[config.mk]
export PLATFORM = asap7
export DESIGN_NAME = alu_arbiter
export DESIGN_NICKNAME = d
export VERILOG_FILES = /design/src/rtl/alu_arbiter.sv
export SDC_FILE = /design/constraint.sdc
export NUM_CORES = 1
export LEC_CHECK = 0
export ABC_CLOCK_PERIOD_IN_PS = 190
export BUFFER_PORTS_ARGS = -buffer_cell BUFx3_ASAP7_75t_R
export CORE_MARGIN = 1
export CORE_UTILIZATION = 50
export CORNER = BC
export CTS_BUF_LIST = BUFx8_ASAP7_75t_R
export CTS_CLUSTER_DIAMETER = 50
export DETAILED_ROUTE_END_ITERATION = 8
export PLACE_DENSITY_LB_ADDON = 0.3
export REMOVE_ABC_BUFFERS = 1
export SETUP_SLACK_MARGIN = 30.0
export SLEW_MARGIN = 20
export SYNTH_ARGS = -nofsm -noshare
export SYNTH_HDL_FRONTEND = slang
export SYNTH_SLANG_ARGS = --single-unit
[constraint.sdc]
# times in ps, capacitances in fF
create_clock -name clk -period 190 [get_ports clk]
set_input_delay 0 -clock clk [delete_from_list [all_inputs] [get_ports clk]]
set_output_delay 0 -clock clk [all_outputs]
set_load 2 [all_outputs]
[src/rtl/alu_arbiter.sv]
// alu_arbiter
// Arbitrates two requesters onto one shared, external, combinational ALU.
// Only one operation is in flight at a time:
//   IDLE: accept one request.
//   EXEC: drive the ALU and capture its result and flags.
//   DONE: present the result to the owning requester until it consumes it.
//
// Handshake semantics:
//   A request transfers on a cycle where reqN_valid && reqN_ready.
//   A response transfers on a cycle where respN_valid && respN_ready.
//   Valid is never required to wait for ready.
//   Ready is a combinational function of valid, because it carries the
//   grant decision.
//
// Parameters:
//   DW - operand/result width
//
// Ports:
//   clk, reset                 clock; synchronous active-high reset
//   reqN_valid/ready           request handshake for requester N (N = 0, 1)
//   reqN_op, reqN_ff           opcode and opcode bit 9 of requester N
//   reqN_a, reqN_b             operands of requester N
//   respN_valid/ready          response handshake for requester N
//   resp_data, resp_nzco       registered result and flags {N,Z,C,O}
//   alu_op, alu_in1, alu_in2   drive to the shared ALU (zero outside EXEC)
//   alu_res, alu_nzco          result and flags returned by the shared ALU
//
// Configuration:
//   ALU_ARB_FIXED_PRI_EN  when defined, requester 0 always wins a tie and
//                         no last-grant state is kept. The default build
//                         uses round-robin arbitration.
module alu_arbiter #(
  parameter int DW = 32
) (
  input  logic          clk,
  input  logic          reset,
  input  logic          req0_valid,
  output logic          req0_ready,
  input  logic [1:0]    req0_op,
  input  logic          req0_ff,
  input  logic [DW-1:0] req0_a,
  input  logic [DW-1:0] req0_b,
  input  logic          req1_valid,
  output logic          req1_ready,
  input  logic [1:0]    req1_op,
  input  logic          req1_ff,
  input  logic [DW-1:0] req1_a,
  input  logic [DW-1:0] req1_b,
  output logic          resp0_valid,
  input  logic          resp0_ready,
  output logic          resp1_valid,
  input  logic          resp1_ready,
  output logic [DW-1:0] resp_data,
  output logic [3:0]    resp_nzco,
  output logic [1:0]    alu_op,
  output logic [DW-1:0] alu_in1,
  output logic [DW-1:0] alu_in2,
  input  logic [DW-1:0] alu_res,
  input  logic [3:0]    alu_nzco
);

  typedef enum logic [1:0] {IDLE = 2'd0, EXEC = 2'd1, DONE = 2'd2} state_t;

  state_t        state, state_nxt;
  logic          owner;      // requester index of the operation in flight
  logic [1:0]    op_q;
  logic          ff_q;
  logic [DW-1:0] a_q, b_q;
  logic          rst_q;      // high for the first cycle after reset releases
  logic          grant;      // requester index that would be accepted now
  logic          can_accept;
  logic          accept;
  logic          resp_take;

`ifdef ALU_ARB_FIXED_PRI_EN
  // Requester 0 wins whenever it is valid.
  always_comb begin
    grant = ~req0_valid;
  end
`else
  logic last_grant;

  // On a tie, the requester that was not granted last wins.
  // Otherwise, the single valid requester wins.
  always_comb begin
    if (req0_valid && req1_valid) grant = ~last_grant;
    else                          grant = ~req0_valid;
  end
`endif

  // Readiness is suppressed while reset is high and on the cycle after it.
  assign can_accept = (state == IDLE) && !reset && !rst_q;
  assign req0_ready = can_accept && req0_valid && !grant;
  assign req1_ready = can_accept && req1_valid && grant;
  assign accept     = req0_ready || req1_ready;

  assign resp0_valid = (state == DONE) && !reset && !owner;
  assign resp1_valid = (state == DONE) && !reset && owner;
  // The ready signal of the requester that does not own the result is ignored.
  assign resp_take   = owner ? resp1_ready : resp0_ready;

  always_comb begin
    state_nxt = state;
    alu_op    = 2'b00;
    alu_in1   = '0;
    alu_in2   = '0;
    case (state)
      IDLE: if (accept) state_nxt = EXEC;
      EXEC: begin
        state_nxt = DONE;
        if (!reset) begin
          // Opcode 11 is split by ff: ff=0 selects ALU op 10, ff=1 keeps 11.
          alu_op  = (op_q == 2'b11) ? {1'b1, ff_q} : op_q;
          alu_in1 = a_q;
          alu_in2 = b_q;
        end
      end
      DONE: if (resp_take) state_nxt = IDLE;
      default: state_nxt = IDLE;
    endcase
  end

  always_ff @(posedge clk) begin
    if (reset) begin
      state     <= IDLE;
      owner     <= 1'b0;
      op_q      <= 2'b00;
      ff_q      <= 1'b0;
      a_q       <= '0;
      b_q       <= '0;
      resp_data <= '0;
      resp_nzco <= 4'b0000;
      rst_q     <= 1'b1;
`ifndef ALU_ARB_FIXED_PRI_EN
      last_grant <= 1'b1;
`endif
    end else begin
      state <= state_nxt;
      rst_q <= 1'b0;
      if (accept) begin
        owner <= grant;
        op_q  <= grant ? req1_op : req0_op;
        ff_q  <= grant ? req1_ff : req0_ff;
        a_q   <= grant ? req1_a  : req0_a;
        b_q   <= grant ? req1_b  : req0_b;
`ifndef ALU_ARB_FIXED_PRI_EN
        last_grant <= grant;
`endif
      end
      if (state == EXEC) begin
        resp_data <= alu_res;
        resp_nzco <= alu_nzco;
      end
    end
  end

endmodule

# Word-level counts from Yosys, hierarchy flattened
# Index checks and enable logic that the tools add are counted.
[totals]
regBits = 108
out_inout_bits = 106
latchBits = 0
mem_count = 0
ram_bits = 0
mem_bits_ro = 0
[op_classes]
reduce_logical = 17
shifts = 0
n_eq_ne = 5
order_cmp = 0
mul = 0
n_addsub = 0
bitwise = 2
div_mod_pow = 0
mux = 17
[ops]
columns = ["cell", "count"]
rows = [
  ["$mux 32", 6],
  ["$mux 2", 6],
  ["$logic_and 1x1->1", 10],
  ["$pmux 2 s3", 1],
  ["$eq 2x2->1 const B", 2],
  ["$logic_not 1->1", 4],
  ["$mux 1", 4],
  ["$ne 2x2->1 const B", 2],
  ["$eq 2x1->1 const B", 1],
  ["$logic_not 2->1", 1],
  ["$not 1->1", 2],
  ["$reduce_and 2->1", 1],
  ["$logic_or 1x1->1", 1],
]

# Logic depth before layout (Yosys ltp)
# Gate-level depths: netlist (run 1).
[logic_depth]
ltp_word = 8
depth_mapped = 7
ltp_nobuf = 4

# Least setup slack after synthesis (run 1)
# No wires, ideal clock.
[synth_path]
path_kind = "register -> register"
start = "reg state[1]"
end = "reg b_q[0]"
required_time_ps = 174.8
period_less_slack_ps = 166.3
n_path_buf = 2
path_slack_ps = 23.7
arrival_time_ps = 151.1
path_stages_with_launch = 7
path_cell_list = "DFFHQNx1 NAND2x1 OR4x1 BUFx3 BUFx3 NAND2x1 OA211x2"
[synth_between]
elab_chain_len = 6
[synth_lines]
columns = ["element", "line", "source"]
rows = [
  ["start: declaration", "64", "state_t state, state_nxt;"],
  ["start signal: assignment", "138", "state <= state_nxt;"],
  ["$logic_not 2->1 *", "92", "assign can_accept = (state == IDLE) && !reset && !rst_q;"],
  ["$logic_and 1x1->1 * (2 in series)", "92", ""],
  ["$logic_and 1x1->1, on equally long branches (2 in series)", "93, 94", ""],
  ["$logic_or 1x1->1 *", "95", "assign accept = req0_ready || req1_ready;"],
  ["end signal: assignment", "145", "b_q <= grant ? req1_b : req0_b;"],
  ["end: declaration", "68", "logic [DW-1:0] a_q, b_q;"],
]
# Every way passes the cells marked *; elsewhere a longest branch is shown, timed or not.
# A chain may end at the register's enable or synchronous reset.

# Worst setup path in the final report (run 1)
[layout_path]
start = "reg state[1]"
end = "reg b_q[12]"
# Same word-level chain as after synthesis.

==> results.toml, run 1 <==
[timing]
period_share = 1.05
setup_viol = 126
whs_ps = 0.467
tns_ps = -540
slew_viol_final = 0
hold_viol = 0
tightest_slew_ps = 81.5
rsz0062_at_grt = "yes"
fmax_ghz = 4.99
slew_headroom = 0.745
fin_skew_ps = 2.94
fin_crit_ps = 200
layout_setup_ws_ps = -10.3

[placed_design]
io_buffers = 281
gp_congestion = 0.565
dp_hpwl_mm = 1.56
dp_slack_ps = 16.8
dp_cells = 974

[worst_setup_path]
cp_max_fo = 8
cp.depth = 9
crit_family = "buffers and inverters"
critPathSlowestCell = "DFFHQNx1"
worst-r2r-cell-count = 9
end_kind = "flip-flop"
cp.required_ps = 224
crit_path_start_kind = "flip-flop"
cp_cell_sequence = "BUFx3, BUFx3, NAND2x1, OR4x2, BUFx6f, BUFx12f, BUFx12f, NAND2x1, OA211x2"
crit_buf_inv = 5
cp_slowest_stage_delay_ps = 41
cp.arrival_ps = 235
worstSetupPathType = "reg -> reg"

[routing]
ant_nets = 0
via_per_inst = 6.98
wl_mm = 2.90
wl_per_cell_um = 2.32
num_vias = 8735
drt_first_pass_iters = 4
drtIter0Drc = 205
drc = 0

[logic_synthesis]
synth_area_leaders = "DFFHQNx1 (40%), OA211x2 (15%), AO21x1 (11%)"
synth_top_area_share = 0.395
yosys_warnings = 1
synth-seq-area-share = 0.395
syn-instance-count = 644
synth.distinct_cells = 21
ys_ff_latch = 108
synth.avg_cell_area_um2 = 0.124
synth_area_um2 = 79.7
synth_area_leader_cell = "DFFHQNx1"

[die]
die_h_um = 14.6
fp.coreArea_um2 = 156
num_rows = 46
die_w_um = 14.6
ios = 282
initial_utilization = 0.510
die_area_um2 = 214

[cts]
root_buffer = "BUFx8"
clkLatencyLatePin_ps = 42
cts_tree = "built"
clkTransAtPathRegs_ps = 17
htree_levels = 3
numCtsBuffers = 9
clock_sinks = 108
clock_path_buffers = 2

[min_path]
whs_path_depth = 4
hold_class = "in -> reg"

[global_routing]
grt_pass1_wl_mm = 4.21
grt_max_degree = 58
grt_pass1_vias = 8439
grt_usage = 0.154
grt.overflow.total = 0

[final_layout]
final-instance-count-excl-fill = 1251
final_common_cell = "BUFx3"
diodes = 0
nets = 1332
syn2layout_area_growth_pct = 70.6
drive_gt1_frac = 0.666
layout_common_cells = "BUFx3 (292), BUFx2 (216), DFFHQNx1 (108)"

[power_and_ir_drop]
ir_drop_mv = 6.83
power_density_mw_per_mm2 = 17100
p_leak_nw = 99.0

[run_status]
run_status = "finished, violations left"
violations = "negative setup slack"

[run]
maxCapViolations = 0
[area by class of cell]
| class | count | area, um2 |
|---|---|---|
| clock buffers | 13 | 2.27 |
| clock inverters | 1 | 0.0729 |
| fillers | 501 | 20.3 |
| inverters | 44 | 1.95 |
| multi-input cells | 426 | 45.5 |
| flip-flops and latches | 108 | 31.5 |
| well taps | 92 | 2.68 |
| repair buffers | 567 | 52.0 |
[synthesized netlist by cell type]
| cell | instances |
|---|---|
| AO221x1 | 1 |
| BUFx6f | 6 |
| NAND2x2 | 1 |
| OA211x2 | 103 |
| BUFx12f | 1 |
| AND4x1 | 1 |
| OAI21x1 | 1 |
| DFFHQNx1 | 108 |
| OR3x1 | 1 |
| BUFx3 | 15 |
| INVx1 | 44 |
| NAND2x1 | 71 |
| NOR2x1 | 67 |
| OR4x1 | 1 |
| AO21x1 | 103 |
| AOI211x1 | 2 |
| OR2x2 | 1 |
| AOI21x1 | 1 |
| AND3x1 | 71 |
| AND2x2 | 1 |
| BUFx2 | 44 |
[routing by layer]
| metal | global-route usage | wire length, um |
|---|---|---|
| M4 | 0.0596 | 420 |
| M2 | 0.305 | 847 |
| M6 | 0 | 0 |
| M3 | 0.327 | 1460 |
| M7 | 0 | 0 |
| M5 | 0.0574 | 171 |
[worst min-delay path, cell delays in order]
cell and delay (ps):
BUFx2 11, BUFx3 11, AO21x1 13, OA211x2 21
[registers in the layout, indices dropped and copies added, names as in the netlist]
| name | flops |
|---|---|
| last_grant | 1 |
| op_q | 2 |
| resp_data | 32 |
| rst_q | 1 |
| a_q | 32 |
| owner | 1 |
| b_q | 32 |
| resp_nzco | 4 |
| state | 2 |
| ff_q | 1 |
[timing repair]
item                                   in CTS  in global routing
pin swaps                                  19                 13
hold buffers                              205                 11
gates cloned                               13                  1
gates resized for setup                   119                 45
setup buffers                              18                 15
setup endpoints to repair                 134                156
endpoints found under the hold margin     107                 11
[report_power, final]
group	switching, W	leakage, nW	internal [W]
Combinational	0.000281	79.5	0.000438
Clock	0.000286	2.03	0.000312
Sequential	0.0000607	17.6	0.000944
[path summary, 6_finish.rpt]
kind,start,to,slack (ps)
min,req1_b[3],b_q[3],0.5
max,state[1],b_q[12],-10
max reg2reg,state[1],b_q[12],-10
min reg2reg,owner,owner,47
[kinds of logic after synthesis]
kind of cell | Yosys count | synth area share
buf+inv | 110 | 0.0951
simple gates | 215 | 0.237
flops | 108 | 0.395
compound gates | 211 | 0.273
[metrics by stage]
step	instance area [um2]	util	power [W]
floorplan	74.1	-	0.00135
finish	136	0.870	0.00232
global route	136	0.870	0.00236
global placement	104	0.667	0.00151
CTS	131	0.839	0.00226
detailed placement	104	0.667	0.00152
No activity file was read; power rests on OpenSTA's default activity.
==> run 2, diff against run 1 <==
--- a/config.mk
+++ b/config.mk
@@ -16,7 +16,6 @@
 export PLACE_DENSITY_LB_ADDON = 0.3
 export REMOVE_ABC_BUFFERS = 1
 export SETUP_SLACK_MARGIN = 30.0
-export SLEW_MARGIN = 20
 export SYNTH_ARGS = -nofsm -noshare
 export SYNTH_HDL_FRONTEND = slang
 export SYNTH_SLANG_ARGS = --single-unit
==> constraint.sdc (replaced) <==
# times in ps, capacitances in fF
create_clock -name clk -period 190 [get_ports clk]
set_input_delay 38 -clock clk [delete_from_list [all_inputs] [get_ports clk]]
set_output_delay 38 -clock clk [all_outputs]
set_load 2 [all_outputs]
==> run 2 against run 1 <==
  * The flow still finishes with violations (negative setup slack)
  * Clock power is 6.4% lower
  * Sequential share of layout area up 3.5 points
  * Fmax shrank 10%
  * Critical path depth fell by 3
  * First-iteration DRC count decreased by 0.49%
  * Core utilization down 11 points
  * Register-to-register slack got worse by 6 ps
  * Setup slack worse by 23 ps
  * Die area is the same
  * Hold slack improved by 5.7 ps
  * Sequential power is essentially flat
  * Clock-buffer cell count decreased by 3
==> results.toml, run 2 (same netlist as run 1, synthesis figures left out) <==
[placed_design]
dp_cells = 984
gp_congestion = 0.561
placedInstanceArea_um2 = 105
dp_hpwl_mm = 1.62
io_buffers = 281

[timing]
fmax_ghz = 4.48
fin_skew_ps = 2.36
slew_viol_final = 0
rsz0062_at_grt = "yes"
period_share = 1.17
slew_headroom = 0.677
hold_viol = 0
fin_crit_ps = 223
layout_setup_ws_ps = -33.0
tightest_slew_ps = 103
setup_viol = 137

[global_routing]
grt_pass1_vias = 7040
grt_pass1_wl_mm = 3.42
grt_max_degree = 58
grt.overflow.total = 0
grt_usage = 0.124

[power_and_ir_drop]
p_leak_nw = 87.3
power_density_mw_per_mm2 = 18300
ir_drop_mv = 6.11
power.total_w = 0.00216

[cts]
numCtsBuffers = 9
clkTransAtPathRegs_ps = 15
clkLatencyLatePin_ps = 42
cts_tree = "built"
root_buffer = "BUFx8"
clock_sinks = 108
clock_path_buffers = 2
htree_levels = 3

[die]
initial_utilization = 0.510
fp.coreArea_um2 = 156
die_h_um = 14.6
die_w_um = 14.6
num_rows = 46
die_area_um2 = 214
ios = 282

[min_path]
hold_class = "in -> reg"

[final_layout]
final_area_um2 = 118
final-instance-count-excl-fill = 1031
diodes = 0
drive_gt1_frac = 0.576
syn2layout_area_growth_pct = 48.4
nets = 1110
layout_common_cells = "BUFx3 (289), DFFHQNx1 (107), AO21x1 (103), OA211x2 (103), AND3x1 (71)"
final_common_cell = "BUFx3"
reg.largest.list = "a_q x32, b_q x32, resp_data x32"

[run_status]
violations = "negative setup slack"
run_status = "finished, violations left"

[worst_setup_path]
critPathSlowestCell = "DFFHQNx1"
cp_cell_sequence = "INVx2, NAND2x2, OR2x6, BUFx6f, NOR2x1, BUFx3"
end_kind = "primary output"
cp.required_ps = 152
cp_slowest_stage_delay_ps = 43
worstSetupPathType = "reg -> out"
crit_path_start_kind = "flip-flop"
reg2reg_slack_ps = -16
cp_max_fo = 7
cp.arrival_ps = 185

[routing]
ant_nets = 0
wl_per_cell_um = 2.17
num_vias = 7176
via_per_inst = 6.96
wl_mm = 2.24
drc = 0
drtIter0Drc = 204
drt_first_pass_iters = 4

[run]
maxCapViolations = 0
## run 2: worst paths after layout
check / from / end / cells after the start
worst max-delay path: state[0] / alu_in1[15] / 6
worst min-delay path: reset / owner / 2
worst min register to register: owner / owner / 1
worst max register to register: state[1] / a_q[14] / 8
## run 2: critical path, delay by kind of cell (launching register included)
family	cells	cell delay [ps]
buf+inv	3	47
simple gates	3	48
flops	1	43
## run 2: per-stage QoR
step                hold slack (ps)   util  setup TNS [ps]  worst slack (ps)
global route                   4.92  0.757           -3771             -40.6
floorplan                      28.8      -          -37667              -311
CTS                            5.16  0.730           -2299             -28.9
global placement               43.6  0.675               0              4.63
finish                         6.13  0.757           -2928             -33.0
detailed placement             43.8  0.675               0             0.950
## run 2: cell type report
class	instances	area, um2
inverter	44	1.95
tap	92	2.68
clock buffer	10	1.75
sequential	108	31.5
timing repair buffer	344	34.9
clock inverter	6	0.467
multi-input combinational	427	45.0
fill	738	38.0
## run 2: power breakdown
group,switching [W],leakage [nW],total [W],internal (W)
registers,0.0000570,17.6,0.00100,0.000944
logic,0.000237,67.9,0.000601,0.000364
clock network,0.000305,1.85,0.000560,0.000255
total,0.000598,87.3,0.00216,0.00156
## run 2: repair_timing
| action | in CTS | in global routing |
|---|---|---|
| cloned | 15 | 4 |
| pin swaps | 7 | 33 |
| hold endpoints to repair | 1 | 0 |
| endpoints found under the setup margin | 134 | 155 |
| gates resized for setup | 65 | 74 |
| hold buffers | 1 | 0 |
| setup buffers | 9 | 2 |
## run 2: per-layer routing
| layer | GRT usage | vias to the layer above | routed length, um |
|---|---|---|---|
| M7 | 0 | - | 0 |
| M6 | 0 | 0 | 0 |
| M5 | 0.0475 | 0 | 135 |
| M4 | 0.0664 | 143 | 348 |
| M3 | 0.240 | 589 | 1030 |
| M2 | 0.256 | 3644 | 731 |
| M1 | - | 2800 | - |
==> run 3, diff against run 2 <==
--- a/config.mk
+++ b/config.mk
@@ -13,6 +13,7 @@
 export CTS_BUF_LIST = BUFx8_ASAP7_75t_R
 export CTS_CLUSTER_DIAMETER = 50
 export DETAILED_ROUTE_END_ITERATION = 8
+export GPL_TIMING_DRIVEN = 0
 export PLACE_DENSITY_LB_ADDON = 0.3
 export REMOVE_ABC_BUFFERS = 1
 export SETUP_SLACK_MARGIN = 30.0
==> run 3 against run 2 <==
  * The flow still finishes with violations (negative setup slack)
  * Cell area is 0.46% lower
  * Register-to-register slack worse by 23 ps
  * Combinational power is essentially flat
  * Sequential power barely moved
  * Global-route usage rose by 0.34 points
  * Wire length is 9.3% higher
  * Non-clock buffer count shrank 11
  * Die area did not move
  * Clock skew rose by 0.18 ps
  * Setup slack worse by 5.9 ps
  * Sequential share of layout area grew 0.16 points
==> results.toml, run 3 (same netlist as run 1, synthesis figures left out) <==
[global_routing]
grt_max_degree = 73
grt_pass1_wl_mm = 3.47
grt_usage = 0.127
grt.overflow.total = 0
grt_pass1_vias = 6857

[routing]
wl_m2_um = 802
ant_nets = 0
dr_wl_m4_um = 389
route.m3.wl_mm = 1.13
wl_mm = 2.45
num_vias = 7480
drtIter0Drc = 177
drt_first_pass_iters = 4
wl_per_cell_um = 2.37
drc = 0
via_per_inst = 7.23

[timing]
fin_crit_ps = 229
setup_viol = 138
fin_skew_ps = 2.55
rsz0062_at_grt = "yes"
tightest_slew_ps = 113
fmax_ghz = 4.37
hold_viol = 0
period_share = 1.20
layout_setup_ws_ps = -38.9
slew_viol_final = 0
slew_headroom = 0.648

[cts]
numCtsBuffers = 9
postCtsHoldBufs = 0
cts_tree = "built"
clock_sinks = 108
clkTransAtPathRegs_ps = 15
htree_levels = 3
clkLatencyLatePin_ps = 42
clock_path_buffers = 2
root_buffer = "BUFx8"

[worst_setup_path]
cp_cell_sequence = "BUFx6f, BUFx3, NAND2x1, OR4x2, BUFx16f, BUFx6f, BUFx16f, NAND2x2, OA211x2"
crit_family = "buffers and inverters"
cp_slowest_stage_delay_ps = 56
crit_path_start_kind = "flip-flop"
critPathSlowestCell = "DFFHQNx3"
crit_buf_inv = 5
cp.arrival_ps = 264
worstSetupPathType = "reg -> reg"
cp_max_fo = 11
end_kind = "flip-flop"
cp.required_ps = 225

[run_status]
violations = "negative setup slack"
run_status = "finished, violations left"

[final_layout]
diodes = 0
final-instance-count-excl-fill = 1035
reg.largest.list = "a_q x32, b_q x32, resp_data x32"
fillers = 741
syn2layout_area_growth_pct = 47.7
drive_gt1_frac = 0.549
final_common_cell = "BUFx3"
layout_common_cells = "BUFx3 (287), DFFHQNx1 (105), AO21x1 (103), OA211x2 (103), AND3x1 (71)"
nets = 1114

[placed_design]
gp_congestion = 0.561
dp_cells = 957
dp_hpwl_mm = 1.43
dp_slack_ps = -298
io_buffers = 281

[die]
die_area_um2 = 214
die_h_um = 14.6
ios = 282
fp.coreArea_um2 = 156
num_rows = 46
die_w_um = 14.6
initial_utilization = 0.510

[power_and_ir_drop]
power_density_mw_per_mm2 = 18400
p_leak_nw = 86.5
ir_drop_mv = 6.56

[min_path]
hold_class = "in -> reg"

[run]
maxCapViolations = 0
==> run 3: per-layer routing <==
metal | global-route usage | share of wire
M4 | 0.0698 | 0.16
M3 | 0.244 | 0.46
M7 | 0 | 0
M5 | 0.0434 | 0.051
M2 | 0.270 | 0.33
M6 | 0 | 0
==> run 3: worst reg2reg max path: stages (launching register included) <==
cell and delay, ps:
DFFHQNx3 56, BUFx6f 18, BUFx3 14, NAND2x1 6
OR4x2 39, BUFx16f 20, BUFx6f 13, BUFx16f 16
NAND2x2 20, OA211x2 20
==> run 3: area by class of cell <==
class                           count  area, um2  area share
Timing Repair Buffer              333       33.7       0.286
Multi-Input combinational cell    439       45.3       0.384
Sequential cell                   108       31.6       0.268
Tap cell                           92       2.68      0.0228
Inverter                           44       2.08      0.0177
Clock inverter                      5      0.321     0.00272
Timing Repair inverter              3      0.204     0.00173
Clock buffer                       11       1.92      0.0163
==> run 3: path summary, 6_finish.rpt <==
path	from	endpoint	slack, ps	cells past startpoint
max	state[1]	a_q[29]	-39	9
min	reset	rst_q	13	1
max reg2reg	state[1]	a_q[29]	-39	9
min reg2reg	owner	owner	51	1
==> run 3: what timing repair did <==
| item | in CTS | in global routing |
|---|---|---|
| gates cloned | 21 | 9 |
| setup buffers | 18 | 14 |
| endpoints found under the setup margin | 177 | 174 |
| gates resized for setup | 50 | 80 |
| pin swaps | 10 | 15 |
==> run 3: metrics by stage <==
step | cell area (um2) | util | hold WS [ps] | TNS, ps | total power (W)
2_1_floorplan | 74.1 | - | 28.8 | -37667 | 0.00135
3_3_place_gp | 101 | 0.648 | 42.7 | -49675 | 0.00155
3_5_place_dp | 103 | 0.660 | 43.1 | -31752 | 0.00151
4_1_cts | 111 | 0.712 | 10.2 | -2520 | 0.00210
5_1_grt | 118 | 0.753 | 11.4 | -4858 | 0.00221
6_report | 118 | 0.753 | 13.0 | -4343 | 0.00217
==> run 3: report_power, final <==
part / leakage, nW / internal [W] / switching (W)
logic: 66.9 / 0.000360 / 0.000244
clock network: 1.87 / 0.000272 / 0.000295
registers: 17.7 / 0.000944 / 0.0000510
